<file path="config.mk">
export PLATFORM = asap7
export DESIGN_NAME = dlfloat_mac_link_host
export DESIGN_NICKNAME = d
export VERILOG_FILES = /design/src/rtl/dlfloat_pkg.sv /design/src/rtl/dlfloat_link_fifo.sv /design/src/rtl/dlfloat_mac_link_host.sv
export SDC_FILE = /design/constraint.sdc
export NUM_CORES = 1
export LEC_CHECK = 0
export ABC_AREA = 1
export BUFFER_PORTS_ARGS = -buffer_cell BUFx2_ASAP7_75t_R
export CELL_PAD_IN_SITES_DETAIL_PLACEMENT = 0
export CELL_PAD_IN_SITES_GLOBAL_PLACEMENT = 2
export CORE_UTILIZATION = 35
export CORNER = TC
export CTS_CLUSTER_DIAMETER = 10
export DETAILED_ROUTE_END_ITERATION = 10
export PLACE_DENSITY = 0.72
export SLEW_MARGIN = 30
export SYNTH_ARGS = -nofsm -noshare
export SYNTH_HDL_FRONTEND = slang
export SYNTH_SLANG_ARGS = --single-unit
</file>
<file path="constraint.sdc">
# times in ps, capacitances in fF
create_clock -name clk -period 370 [get_ports clk]
set_clock_uncertainty 5 [all_clocks]
set_input_delay 37 -clock clk [delete_from_list [all_inputs] [get_ports clk]]
set_output_delay 37 -clock clk [all_outputs]
set_load 5 [all_outputs]
</file>
<file path="src/rtl/dlfloat_pkg.sv">
// Shared DLFloat16 definitions for the host side of the MAC byte link.
// Format: {sign, exp[5:0] (bias 31), mant[8:0]}. All-ones is NaN and all-zeros is zero.
// res_ent_t is one result FIFO entry. It holds the word plus the flags precomputed at push.
package dlfloat_pkg;
  localparam int DLF_W      = 16;
  localparam int DLF_EXP_W  = 6;
  localparam int DLF_MANT_W = 9;
  localparam int DLF_BIAS   = 31;
  localparam int LINK_W     = 8;

  typedef logic [DLF_W-1:0] dlf_t;

  localparam dlf_t DLF_NAN  = 16'hFFFF;
  localparam dlf_t DLF_ZERO = 16'h0000;

  typedef struct packed {
    logic nan;
    logic zero;
    dlf_t data;
  } res_ent_t;

  function automatic res_ent_t mk_ent(input dlf_t w);
    res_ent_t e;
    e.nan  = (w == DLF_NAN);
    e.zero = (w == DLF_ZERO);
    e.data = w;
    return e;
  endfunction
endpackage

</file>
<file path="src/rtl/dlfloat_link_fifo.sv">
// First-word-fall-through result FIFO. Each entry is 18 bits: {nan, zero, data}.
// Ports:
//   clk, rst_n   clock, async active-low reset
//   push, wdata  write request and entry
//   pop          read request; it has no effect while the FIFO is empty
//   rdata        head entry, valid while empty is low
//   empty        no entries
//   count        occupancy, 0..DEPTH
// When the FIFO is full, a push is taken only if a pop happens in the same cycle.
// Pointers are AW bits wide. Because DEPTH is a power of two, they wrap modulo DEPTH for free.
module dlfloat_link_fifo
  import dlfloat_pkg::*;
#(
  parameter  int DEPTH = 4,
  localparam int AW    = $clog2(DEPTH),
  localparam int CW    = AW + 1
) (
  input  logic          clk,
  input  logic          rst_n,
  input  logic          push,
  input  res_ent_t      wdata,
  input  logic          pop,
  output res_ent_t      rdata,
  output logic          empty,
  output logic [CW-1:0] count
);
  res_ent_t      mem [DEPTH];
  logic [AW-1:0] wp, rp;
  logic          full, do_push, do_pop;

  assign empty   = (count == '0);
  assign full    = (count == CW'(DEPTH));
  assign do_pop  = pop & ~empty;
  assign do_push = push & (~full | do_pop);
  assign rdata   = mem[rp];

  always_ff @(posedge clk) begin
    if (do_push) mem[wp] <= wdata;
  end

  always_ff @(posedge clk or negedge rst_n) begin
    if (!rst_n) begin
      wp    <= '0;
      rp    <= '0;
      count <= '0;
    end else begin
      if (do_push) wp <= wp + 1'b1;
      if (do_pop)  rp <= rp + 1'b1;
      count <= count + CW'(do_push) - CW'(do_pop);
    end
  end
endmodule

</file>
<file path="src/rtl/dlfloat_mac_link_host.sv">
// Host-side end of the DLFloat16 MAC byte link.
// Operand pairs are sent over the 16-bit link bus: A in phase 0, then B in phase 1.
// Results come back from the MAC as a low byte and then a high byte. The host
// reassembles them at a fixed latency and queues them in a credit-protected FIFO.
// Ports:
//   clk, rst_n           clock, async active-low reset (shared with the MAC wrappers)
//   op_valid/op_ready    operand-pair handshake. op_ready is high only in phase 0 with credit.
//   op_a, op_b           DLFloat16 operands
//   link_data            16-bit bus to the MAC input
//   link_byte            MAC output byte
//   res_valid/res_ready  FWFT result handshake
//   res_data             head result; res_nan / res_zero are flags for that result
//   inflight             ops issued whose result is not yet pushed
module dlfloat_mac_link_host
  import dlfloat_pkg::*;
#(
  parameter  int RESULT_LAT = 6,
  parameter  int FIFO_DEPTH = 4,
  localparam int CW         = $clog2(FIFO_DEPTH) + 1
) (
  input  logic              clk,
  input  logic              rst_n,
  input  logic              op_valid,
  output logic              op_ready,
  input  dlf_t              op_a,
  input  dlf_t              op_b,
  output dlf_t              link_data,
  input  logic [LINK_W-1:0] link_byte,
  output logic              res_valid,
  input  logic              res_ready,
  output dlf_t              res_data,
  output logic              res_nan,
  output logic              res_zero,
  output logic [CW-1:0]     inflight
);
  if ((RESULT_LAT < 2) || ((RESULT_LAT % 2) != 0)) begin : g_bad_lat
    $error("RESULT_LAT must be even and >= 2");
  end
  if ((FIFO_DEPTH < 2) || ((FIFO_DEPTH & (FIFO_DEPTH - 1)) != 0)) begin : g_bad_depth
    $error("FIFO_DEPTH must be a power of two >= 2");
  end

  logic                ph;          // link phase: 0 carries A, 1 carries B
  dlf_t                b_q;         // B for the phase-1 cycle; zero if no accept in phase 0
  logic [RESULT_LAT:1] vld_pipe;    // issue tracker: bit k is set k cycles after accept
  logic                hi_pend;     // the high result byte is on link_byte this cycle
  logic [LINK_W-1:0]   lo_q;
  logic                acc, push;
  logic [CW-1:0]       fifo_cnt;
  logic [CW:0]         credit;
  logic                empty;
  res_ent_t            head, ent_in;

  // Credit covers results still in flight as well as results already queued.
  // This means every accepted op has a FIFO slot reserved.
  assign credit   = {1'b0, inflight} + {1'b0, fifo_cnt};
  assign op_ready = rst_n & ~ph & (credit < (CW+1)'(FIFO_DEPTH));
  assign acc      = op_valid & op_ready;

  // No accept in phase 0 sends a zero operand pair to the MAC.
  assign link_data = ph ? b_q : (acc ? op_a : '0);

  // RESULT_LAT is even, so the low byte always arrives in phase 0 and the high byte in phase 1.
  assign push   = hi_pend;
  assign ent_in = mk_ent({link_byte, lo_q});

  always_ff @(posedge clk or negedge rst_n) begin
    if (!rst_n) begin
      ph       <= 1'b0;
      b_q      <= '0;
      vld_pipe <= '0;
      hi_pend  <= 1'b0;
      lo_q     <= '0;
      inflight <= '0;
    end else begin
      ph       <= ~ph;
      if (!ph) b_q <= acc ? op_b : '0;
      vld_pipe <= {vld_pipe[RESULT_LAT-1:1], acc};
      hi_pend  <= vld_pipe[RESULT_LAT];
      if (vld_pipe[RESULT_LAT]) lo_q <= link_byte;
      inflight <= inflight + CW'(acc) - CW'(push);
    end
  end

  dlfloat_link_fifo #(.DEPTH(FIFO_DEPTH)) u_fifo (
    .clk   (clk),
    .rst_n (rst_n),
    .push  (push),
    .wdata (ent_in),
    .pop   (res_ready),
    .rdata (head),
    .empty (empty),
    .count (fifo_cnt)
  );

  // The head is masked while the FIFO is empty, so stale entries never reach the outputs.
  assign res_valid = ~empty;
  assign res_data  = empty ? '0 : head.data;
  assign res_nan   = ~empty & head.nan;
  assign res_zero  = ~empty & head.zero;
endmodule
</file>
### Word-level counts from Yosys, hierarchy flattened

Memories as Yosys holds them, arrays and structs flattened.
Cells that the tools add are included.

* bitwise operators: 11
* add/subtract/negate cells: 7
* mux-type cells: 6
* equality and inequality tests: 2
* reduce and logical (&&, ||, !) cells: 2
* order comparisons: 1

Operator list (count)
* 2-to-1 mux 16 bit: 4
* equality test 16 bit (second input constant): 1
* zero test 16 bit: 1
* bitwise AND 1 bit: 7
* adder 3 x 1 -> 3 bit: 2
* subtractor 3 x 1 -> 3 bit: 2
* adder 2 x 1 -> 2 bit (second input constant): 2
* adder 3 x 3 -> 4 bit: 1
* < comparator 4 x 3 -> 1 bit (second input constant): 1
* equality test 3 bit (second input constant): 1
* zero test 3 bit: 1
* inverter 1 bit: 3
* 2-to-1 mux 1 bit: 2
* OR 1 bit: 1

* bits in writable memories: 72
* register bits: 42
* input port bits: 44
* output and inout bits: 39
* word-level logic and storage cells: 39
* memories: 1

Memories
* u_fifo.mem: words 4, width 18, read ports 1, clocked after Yosys merged registers in 0, wr ports 1, line dlfloat_link_fifo.sv:27 `res_ent_t mem [DEPTH];`

### Logic depth before layout (Yosys ltp)

Gate-level depths: netlist (run 1).

* depth after elaboration: 7
* depth in mapped cells: 10
* mapped depth without buffers: 9

### Cells and area by module

A second synthesis (run 1) with hierarchy kept.

* cell total of the unflattened synthesis: 712
* area total of the unflattened synthesis: 91.869 sq um

By module, submodules not included
* dlfloat_link_fifo: sequential area each 23.649 sq um, area each 63.788 sq um, cells an instance 514, instances 1
* dlfloat_mac_link_host: sequential area each 13.268 sq um, area each 28.081 sq um, cells an instance 198, instances 1

### Worst setup path before layout (run 1)

Ideal clock, no wire load.

* path kind: reg2reg
* from: register u_fifo.count[1]
* to: register inflight[2]
* clock period less this slack: 324.3 ps
* path slack: 45.7 ps
* data arrival time: 300.3 ps
* required time: 346.1 ps
* setup time: 18.9 ps
* cell stages (with the launch flop): 10
* path buffers: 0
* cells stage by stage: DFFASRHQNx1 INVx2 NAND2x1 NAND2x2 NOR2x2 AOI21x1 OR3x1 FAx1 XOR2x2 XOR2x2

* longest elaborated chain between the ends: 6

RTL lines
* from (decl): line dlfloat_link_fifo.sv:25 `output logic [CW-1:0] count`
* from (signal assigned): line dlfloat_link_fifo.sv:49 `count <= count + CW'(do_push) - CW'(do_pop);`
* adder 3 x 3 -> 4 bit: line dlfloat_mac_link_host.sv:56 `assign credit = {1'b0, inflight} + {1'b0, fifo_cnt};`
* < comparator 4 x 3 -> 1 bit: line dlfloat_mac_link_host.sv:57 `assign op_ready = rst_n & ~ph & (credit < (CW+1)'(FIFO_DEPTH));`
* bitwise AND 1 bit: line dlfloat_mac_link_host.sv:57
* via op_ready: line dlfloat_mac_link_host.sv:24 `output logic op_ready,`
* bitwise AND 1 bit: line dlfloat_mac_link_host.sv:58 `assign acc = op_valid & op_ready;`
* adder 3 x 1 -> 3 bit: line dlfloat_mac_link_host.sv:81 `inflight <= inflight + CW'(acc) - CW'(push);`
* subtractor 3 x 1 -> 3 bit: line dlfloat_mac_link_host.sv:81
* to (signal assigned): line dlfloat_mac_link_host.sv:81
* to (decl): line dlfloat_mac_link_host.sv:34 `output logic [CW-1:0] inflight`

The timed path passes the listed nets, and every way through them passes these cells.
A chain may end at the register's enable or synchronous reset.

### Worst setup path in the final report (run 1)

* from: register u_fifo.count[1]
* to: output link_data[9]

* longest elaborated chain between the ends: 6

RTL lines
* adder 3 x 3 -> 4 bit: line dlfloat_mac_link_host.sv:56
* < comparator 4 x 3 -> 1 bit: line dlfloat_mac_link_host.sv:57
* bitwise AND 1 bit: line dlfloat_mac_link_host.sv:57
* bitwise AND 1 bit: line dlfloat_mac_link_host.sv:58
* 2-to-1 mux 16 bit (2 in a row): line dlfloat_mac_link_host.sv:61 `assign link_data = ph ? b_q : (acc ? op_a : '0);`
* to (decl): line dlfloat_mac_link_host.sv:27 `output dlf_t link_data,`

No other way between the ends.

==> results of run 1 <==
[power groups by stage]
stage	sequential, W	combinational (W)	clock, W
floorplan	0.000663	0.000649	0
CTS	0.000665	0.000804	0.000417
detailed placement	0.000678	0.000774	0
global route	0.000674	0.000853	0.000430
global placement	0.000676	0.000768	0
finish	0.000664	0.000810	0.000411
[synthesized netlist by cell type (all sizes together)]
cell,number
BUF,45
AO21,112
OR4,4
AND3,4
OA21,2
OR5,1
XOR2,8
AND2,2
XNOR2,1
OA211,1
AND4,4
AOI21,21
NAND3,1
NOR3,2
NAND2,93
INV,37
DFFHQN,72
TIEHI,1
FA,1
OR3,3
OAI21,75
DFFASRHQN,42
NOR2,31
[layout make-up]
class / instances / area [um2] / area share
Sequential cell: 114 / 36.92 / 0.3714
Tap cell: 112 / 3.266 / 0.03285
Timing Repair inverter: 1 / 0.08748 / 0.0008800
Tie cell: 42 / 1.837 / 0.01848
Multi-Input combinational cell: 366 / 37.31 / 0.3753
Inverter: 37 / 1.808 / 0.01819
Timing Repair Buffer: 155 / 13.06 / 0.1314
Clock inverter: 1 / 0.07290 / 0.0007334
Clock buffer: 30 / 5.045 / 0.05075
[stage by stage]
| step | util | TNS [ps] | cells | hold WS, ps |
|---|---|---|---|---|
| global placement | 0.3850 | 0 | 765 | 42.69 |
| detailed placement | 0.3850 | 0 | 765 | 42.31 |
| CTS | 0.4258 | 0 | 851 | 0.7747 |
| global route | 0.4333 | -5.818 | 858 | 0.07706 |
| floorplan | - | 0 | 604 | 10.84 |
| finish | 0.4333 | 0 | 858 | 1.653 |
[routing by layer]
layer | global-route usage | wire length (um) | up-vias
M7 | 0 | 0 | -
M6 | 0 | 0 | 0
M5 | 0.02097 | 47 | 0
M4 | 0.02627 | 104 | 55
M3 | 0.1380 | 802 | 205
M2 | 0.1453 | 636 | 2952
M1 | - | - | 2155
[how the worst max path moves through the flow]
stage / startpoint / slack (ps) / end / cells after the start
after detailed placement: u_fifo.count[1] / 43 / inflight[2] / 8
after floorplan: u_fifo.count[1] / 46 / inflight[2] / 9
after global routing: u_fifo.count[1] / -3 / link_data[9] / 8
after global placement: u_fifo.count[1] / 48 / inflight[2] / 8
final: u_fifo.count[1] / 11 / link_data[9] / 8
after CTS: u_fifo.count[1] / 2 / res_data[9] / 6
[worst max-delay path, stage by stage (launching register included)]
cell and delay, ps:
DFFASRHQNx1 74, INVx2 17, NAND2x1 19, NAND2x2 18, NOR2x2 15, NAND2x2 20
INVx6 16, AO21x2 28, BUFx3 23
[registers in the layout (all words and copies together), names as in the netlist]
signal and flops:
vld_pipe 6, hi_pend 1, lo_q 8, inflight 3
u_fifo.count 3, b_q 16, u_fifo.mem 72, u_fifo.wp 2
ph 1, u_fifo.rp 2
[kinds of logic (layout without fill, tap and decap cells)]
logic type / Yosys count / after routing / share of synthesized area
xor gates and xnor gates: 9 / 9 / 0.01774
AOI/OAI and AO/OA: 211 / 211 / 0.2671
buffers and inverters: 82 / 224 / 0.08742
adders and majority gates: 1 / 1 / 0.002508
other: 1 / 42 / 0.0005374
and+or+nand+nor: 145 / 145 / 0.1711
DFF: 114 / 114 / 0.4536
[timing repair]
action / 4_1_cts / 5_1_grt
setup endpoints to repair: 20 / 29
resized for setup: 5 / 51
hold buffers: 44 / 6
setup buffers: 10 / 1
pin swaps: 3 / 1
cloned: 1 / 0
endpoints found under the hold margin: 101 / 6
==> metrics.txt, run 1 <==
post-synth top area share 0.2580; DP Wirelength 1.080 mm; Comb power frac 0.430; Die Span Y 17.25 um; f_max 2.783 GHz; Worst-path clk slew 14 ps; critical-path maximum fanout 17; Max VDD drop 7.675 mV; Net Sw Power 0.0007022 W; worst-skew pair later-pin latency 82 ps; max-cap violation count 0; Slew Viols, Final 0; post-synthesis sequential area ratio 0.4536; finished layout cell area 99.41 um2; gr ovfl total 0; Seq pwr share 0.352; P_int 0.001183 W; TritonCTS clock tree built; TritonCTS buffer count 17; NumNets Final 779; clock share of power 0.218; Seq cells post-synth 114; vias after detailed routing 5367; fill count 1165; initial DRC count 113; cell area power density 18960 nW/um2; Sinks on Clock Net 114; most common cell after layout, fill and taps aside BUFx2; Clock Path Buffers 2; Leakage 85.26 nW; die width 17.25 um; Final Wtd Congestion 0.5294; vias per cell 6.255; total power 0.001885 W; number of I/O pins 83; Tmin final 359.4 ps; R2R setup slack 44 ps; Synth Cell Area 81.39 um2; WP data arrival 317 ps; Core ar. 229.4 um2; setup violators final 0; P&R area growth vs syn 22.14%; Reg-to-Reg Start inflight[0]; final WL 1.590 mm; Syn Inst Count 563; router iterations before antenna repair 3; H-tree Lvls 4; Hold Crit Class input port to async pin; ANT nets after route 0; final setup margin 10.63 ps; Core Rows 56; Ys Warns 1; Placed Instance Area 88.34 um2; I/O Buffers 82; biggest area consumer among synthesized cells DFFHQNx1; largest net degree at the start of global routing 43; Inserted Diodes 0; Reg2Reg Depth 10; residual DRC count 0; Least-Margin Pin Slew 143.5 ps; Net Sw Frac 0.3725; startpoint types flip-flop; most frequent cells in the layout BUFx2 (116), AO21x1 (83), NAND2x1 (80); wire length per cell 1.853 um; Final Hold Fails 0; status complete, no violations; share of post-route cells with drive strength above 1 0.3378; slew margin rel. 0.5514; Synth area leaders DFFHQNx1 (26%), DFFASRHQNx1 (20%), OAI21x1 (11%); pre-CTS setup slack 42.57 ps; first-pass GRT wire length 2.574 mm; Worst setup EP type output pin; syn avg cell area 0.1446 um2; unrepaired setup endpoints after global routing yes; GRT Total Usage 0.06766; cell at the root of the clock tree BUFx4; Tcrit/Tclk final 0.9713; critical path class flip-flop to output pin; Required @ worst endpoint 328 ps; number of global-route vias before repair 5328; capturing point of the worst reg2reg path inflight[2]; Starting Density 0.3547; die area 297.5 um2; Synth cell types 31
No activity file was read; power rests on OpenSTA's default activity.
==> run 2: changes to the inputs <==
--- a/config.mk
+++ b/config.mk
@@ -14,6 +14,7 @@
 export CTS_CLUSTER_DIAMETER = 10
 export DETAILED_ROUTE_END_ITERATION = 10
 export PLACE_DENSITY = 0.72
+export SKIP_LAST_GASP = 1
 export SLEW_MARGIN = 30
 export SYNTH_ARGS = -nofsm -noshare
 export SYNTH_HDL_FRONTEND = slang
==> constraint.sdc (replaced) <==
# times in ps, capacitances in fF
create_clock -name clk -period 426 [get_ports clk]
set_clock_uncertainty 5 [all_clocks]
set_input_delay 42.6 -clock clk [delete_from_list [all_inputs] [get_ports clk]]
set_output_delay 42.6 -clock clk [all_outputs]
set_load 5 [all_outputs]
==> run 2 against run 1 <==
Power is 14% lower. Clock power shrank 9.7%. Critical path depth did not move. Cell count down 2.3%. Worst setup slack better by 11 ps. Sequential cell count did not move. Worst hold slack improved by 6.2 ps. Count of clock-buffer cells in the layout decreased by 4. Global-route usage hardly changed. Sequential power is 13% lower. Die area unchanged. Critical endpoint unchanged. Design area is 2.7% lower.
==> metrics.txt, run 2 (synthesis results as in run 1) <==
NumNets Final 758 (-2.7%); Worst setup EP type output pin; crit-path cells INVx2 > NAND2x1 > NAND2x2 > NOR2x2 > NAND2x2 > INVx4 > AO21x2 > BUFx2; first-pass GRT wire length 2.574 mm (unchanged); largest net degree at the start of global routing 43 (unchanged); Least-Margin Pin Slew 178.5 ps (+34.93 ps); area of the multi-input gates 37.31 um2 (unchanged); critical-path maximum fanout 33 (+16); unrepaired setup endpoints after global routing no; CP Depth 8 (unchanged); cell at the root of the clock tree BUFx4; biggest regs u_fifo.mem (72), b_q (16), lo_q (8); fin util 0.4215 (-0.01182); Core Rows 56 (unchanged); gr ovfl total 0 (unchanged); max reg flops 72 (unchanged); setup bufs post-CTS 0 (-10); Die Span Y 17.25 um (unchanged); M4 wire len 96 um (-7.7%); delay-heaviest family, CP flip-flops; ANT nets after route 0 (unchanged); capturing point of the worst reg2reg path inflight[2]; WP data arrival 357 ps (+39 ps); most common cell after layout, fill and taps aside BUFx2; final WL 1.575 mm (-0.94%); Final Wtd Congestion 0.5317 (+0.43%); number of global-route vias before repair 5284 (-0.83%); Inserted Diodes 0 (unchanged); number of I/O pins 83 (unchanged); Placed Instance Area 88.22 um2 (-0.13%); most frequent cells in the layout BUFx2 (127), AO21x1 (83), NAND2x1 (80); Reg-to-Reg Start u_fifo.count[1]; post-cts sizing count 0 (-5); Worst Setup EP link_data[9]; max-cap violation count 0 (unchanged); Required @ worst endpoint 378 ps (+50 ps); die area 297.5 um2 (unchanged); Top Metal Used M5; cell area power density 16760 nW/um2 (-12%); slew margin rel. 0.4423 (-0.1092); Most common cell on crit path NAND2x2; critical path's largest stage delay 80 ps (+6 ps); critical path class flip-flop to output pin; router iterations before antenna repair 3 (unchanged); Tcrit/Tclk final 0.9488; TritonCTS clock tree built; Max VDD drop 4.869 mV (-37%); Leakage 79.26 nW (-7.0%); die width 17.25 um (unchanged); Critical path buffers and inverters 3 (unchanged); Top reg by flops u_fifo.mem; Starting Density 0.3547 (unchanged); Core ar. 229.4 um2 (unchanged); I/O Buffers 82 (unchanged); R2R setup slack 96 ps (+52 ps); f_max 2.474 GHz; total negative slack 0 ps (unchanged); routed length on M3 769 um (-4.1%); Reg2Reg Depth 8 (-2); P&R area growth vs syn 18.81%; share of post-route cells with drive strength above 1 0.3168 (-0.02100); Sinks on Clock Net 114 (unchanged); Clock Path Buffers 2 (unchanged); Hold Crit Class input port to flip-flop; startpoint types flip-flop; Tmin final 404.2 ps; fill count 1139 (-2.2%); M2 wire length 667 um (+4.9%); Hold-fix buffers, CTS 43 (-2.3%); Slew Viols, Final 0 (unchanged); Setup crit start u_fifo.count[1]; residual DRC count 0 (unchanged); CP max stage cell DFFASRHQNx1; setup violators final 0 (unchanged); status complete, no violations; DP Wirelength 1.076 mm (-0.39%); wire length per cell 1.879 um (+1.4%); finished layout cell area 96.69 um2 (-2.7%); H-tree Lvls 4 (unchanged); worst-skew pair later-pin latency 82 ps (about the same); Final Hold Fails 0 (unchanged); GRT Total Usage 0.06737 (-0.0002937); register area 36.92 um2 (unchanged); vias per cell 6.291 (+0.57%); TritonCTS buffer count 17 (unchanged); vias after detailed routing 5272 (-1.8%); initial DRC count 98 (-13%); Worst-path clk slew 13 ps (about the same)
run 2: area by class of cell:
| cell class | count | share of cell area |
|---|---|---|
| clock inverters | 6 | 0.004674 |
| tie cells | 42 | 0.01900 |
| inverters | 37 | 0.01809 |
| multi-input cells | 366 | 0.3859 |
| clock buffers | 26 | 0.05051 |
| well taps | 112 | 0.03378 |
| flip-flops and latches | 114 | 0.3818 |
| repair buffers | 135 | 0.1063 |
run 2: worst min path at each step:
stage	startpoint	endpoint	slack, ps	cells after the start
2_1_floorplan	rst_n	b_q[0]	16	0
3_3_place_gp	vld_pipe[1]	vld_pipe[2]	43	1
3_5_place_dp	vld_pipe[1]	vld_pipe[2]	43	1
4_1_cts	op_b[1]	b_q[1]	6	4
5_1_grt	op_b[0]	b_q[0]	4	4
6_report	link_byte[2]	lo_q[2]	8	3
run 2: per-layer routing:
metal / GRT usage / vias to the layer above
M2: 0.1527 / 2924
M7: 0 / -
M4: 0.02627 / 50
M5: 0.01799 / 0
M3: 0.1329 / 184
M1: - / 2114
M6: 0 / 0
run 2: metrics by stage:
| stage | total power [W] | worst slack [ps] | hold WS [ps] | instances |
|---|---|---|---|---|
| final | 0.001620 | 21.80 | 7.863 | 838 |
| after global routing | 0.001683 | 5.110 | 4.454 | 838 |
| after CTS | 0.001638 | 19.62 | 5.531 | 838 |
| after detailed placement | 0.001263 | 98.83 | 42.58 | 763 |
| after global placement | 0.001257 | 103.9 | 42.51 | 763 |
| after floorplan | 0.001140 | 101.7 | 16.44 | 604 |
run 2: report_power, final:
| part | switching [W] | internal, W |
|---|---|---|
| logic | 0.000386 | 0.000284 |
| clock network | 0.000133 | 0.000238 |
| registers | 0.0000913 | 0.000488 |
| total | 0.000610 | 0.00101 |
run 2: worst reg2reg max path, stage delays in order, from the launching register on:
cell and delay [ps]:
DFFASRHQNx1 80, INVx2 26, NAND2x1 21, NAND3x1 32, NOR3x1 23, OR3x1 38
FAx1 25, XOR2x2 33, XOR2x2 32
==> run 3: changes to the inputs <==
--- a/config.mk
+++ b/config.mk
@@ -11,9 +11,11 @@
 export CELL_PAD_IN_SITES_GLOBAL_PLACEMENT = 2
 export CORE_UTILIZATION = 35
 export CORNER = TC
+export CTS_BUF_LIST = BUFx8_ASAP7_75t_R BUFx16f_ASAP7_75t_R
 export CTS_CLUSTER_DIAMETER = 10
 export DETAILED_ROUTE_END_ITERATION = 10
 export PLACE_DENSITY = 0.72
+export REMOVE_ABC_BUFFERS = 1
 export SKIP_LAST_GASP = 1
 export SLEW_MARGIN = 30
 export SYNTH_ARGS = -nofsm -noshare
==> run 3 against run 2 <==
Cell count is 0.36% lower. Power increased by 4.1%. Worst setup slack better by 3.7 ps. Non-clock buffer count fell by 2. Clock power rose by 19%. Sequential power hardly changed. Critical path depth unchanged. Sequential cell count unchanged. Die area stayed put. Utilization increased by 0.40 points. Design area increased by 0.95%. Critical path type unchanged. Critical endpoint is now link_data[15]. Largest cell class unchanged.
==> metrics.txt, run 3 (synthesis results as in run 1) <==
f_max 2.497 GHz (+0.92%); Tmin final 400.5 ps (-3.698 ps); finished layout cell area 97.61 um2 (+0.95%); critical path class flip-flop to output pin; vias per cell 6.205 (-1.4%); GRT Total Usage 0.06541 (-0.001961); startpoint types flip-flop; TritonCTS clock tree built; area of the multi-input gates 37.31 um2 (unchanged); biggest regs u_fifo.mem (72), b_q (16), lo_q (8); I/O Buffers 82 (unchanged); slew margin rel. 0.4405 (-0.001786); number of I/O pins 83 (unchanged); total power 0.001687 W (+4.1%); Die Span Y 17.25 um (unchanged); most common cell after layout, fill and taps aside BUFx2; Tcrit/Tclk final 0.9401 (-0.008681); gr ovfl total 0 (unchanged); Placed Instance Area 88.17 um2 (about the same); worst-skew pair later-pin latency 77 ps (-5 ps); Max VDD drop 5.959 mV (+22%); cell at the root of the clock tree BUFx8; Hold-fix buffers, CTS 37 (-14%); Reg-to-Reg Start u_fifo.count[1]; number of global-route vias before repair 5153 (-2.5%); residual DRC count 0 (unchanged); WP data arrival 353 ps (-4 ps); first-pass GRT wire length 2.508 mm (-2.6%); critical path's largest stage delay 79 ps (about the same); Final Wtd Congestion 0.5357 (+0.75%); Required @ worst endpoint 378 ps (about the same); H-tree Lvls 4 (unchanged); setup bufs post-CTS 0 (unchanged); setup violators final 0 (unchanged); Critical path buffers and inverters 3 (unchanged); max reg flops 72 (unchanged); NumNets Final 756 (-0.26%); status complete, no violations; unrepaired setup endpoints after global routing no; initial DRC count 78 (-20%); Sinks on Clock Net 114 (unchanged); Inserted Diodes 0 (unchanged); Starting Density 0.3547 (unchanged); Slew Viols, Final 0 (unchanged); Leakage 81.03 nW (+2.2%); ANT nets after route 0 (unchanged); Worst setup EP type output pin; die width 17.25 um (unchanged); Core Rows 56 (unchanged); fill count 1150 (+0.97%); Least-Margin Pin Slew 179.0 ps (+0.5715 ps); crit-path cells INVx2 > NAND2x1 > NAND2x2 > NOR2x2 > NAND2x2 > INVx4 > AO21x2 > BUFx2; Worst-path clk slew 12 ps (-2 ps); Hold Crit Class input port to flip-flop; router iterations before antenna repair 3 (unchanged); hold slack final 2.687 ps (-5.176 ps); final WL 1.512 mm (-4.0%); post-cts sizing count 0 (unchanged); Final Hold Fails 0 (unchanged); wire length per cell 1.811 um (-3.7%); P&R area growth vs syn 19.94%; Setup crit start u_fifo.count[1]; max-cap violation count 0 (unchanged); Top reg by flops u_fifo.mem; delay-heaviest family, CP flip-flops; Clock Path Buffers 2 (unchanged); DP Wirelength 1.010 mm (-6.1%); largest net degree at the start of global routing 43 (unchanged); vias after detailed routing 5181 (-1.7%); die area 297.5 um2 (unchanged); Core ar. 229.4 um2 (unchanged); share of post-route cells with drive strength above 1 0.3071 (-0.009750); most frequent cells in the layout BUFx2 (123), AO21x1 (83), NAND2x1 (80); CP max stage cell DFFASRHQNx1; Most common cell on crit path NAND2x2; register area 36.92 um2 (unchanged); cell area power density 17280 nW/um2 (+3.2%); Hold Startpoint op_b[5]; critical-path maximum fanout 33 (unchanged); TritonCTS buffer count 17 (unchanged)
-- run 3: power by group --
part / internal (W) / switching (W) / total, W
Sequential: 0.000489 / 0.0000897 / 0.000579
Clock: 0.000293 / 0.000149 / 0.000443
Combinational: 0.000282 / 0.000383 / 0.000666
Total: 0.00106 / 0.000622 / 0.00169
-- run 3: metal layers --
layer	GRT usage	vias to the layer above	routed length, um
M7	0	-	0
M6	0	0	0
M5	0.01488	0	24
M4	0.03399	29	126
M3	0.1231	185	719
M2	0.1498	2858	641
M1	-	2109	-
-- run 3: final cells by class --
| cell class | count | share of cell area |
|---|---|---|
| tie | 42 | 0.01882 |
| inverter | 37 | 0.01792 |
| tap | 112 | 0.03346 |
| sequential | 114 | 0.3782 |
| clock inverter | 11 | 0.006423 |
| clock buffer | 20 | 0.05975 |
| multi-input combinational | 366 | 0.3822 |
| timing repair buffer | 133 | 0.1032 |
-- run 3: path summary, 6_finish.rpt --
path / to / slack, ps / cells after the start
setup / recovery: link_data[15] / 25 / 8
min in group asynchronous: inflight[0] / 16 / 3
hold reg to reg: vld_pipe[6] / 38 / 1
max in group asynchronous: vld_pipe[3] / 358 / 3
hold / removal: b_q[5] / 3 / 3
setup reg to reg: inflight[2] / 95 / 8
-- run 3: tightest hold or removal path, delay by kind of cell --
kind	cells	cell delay [ps]
buffers and inverters	2	32
AOI/OAI and AO/OA	1	22
-- run 3: through the flow --
stage               TNS, ps    util  instances  worst slack, ps
finish                    0  0.4255        835            25.50
global placement          0  0.3843        763            102.9
floorplan            -30.26       -        559           -1.681
CTS                       0  0.4242        831            25.53
global route              0  0.4255        835            10.16
detailed placement        0  0.3843        763            97.57
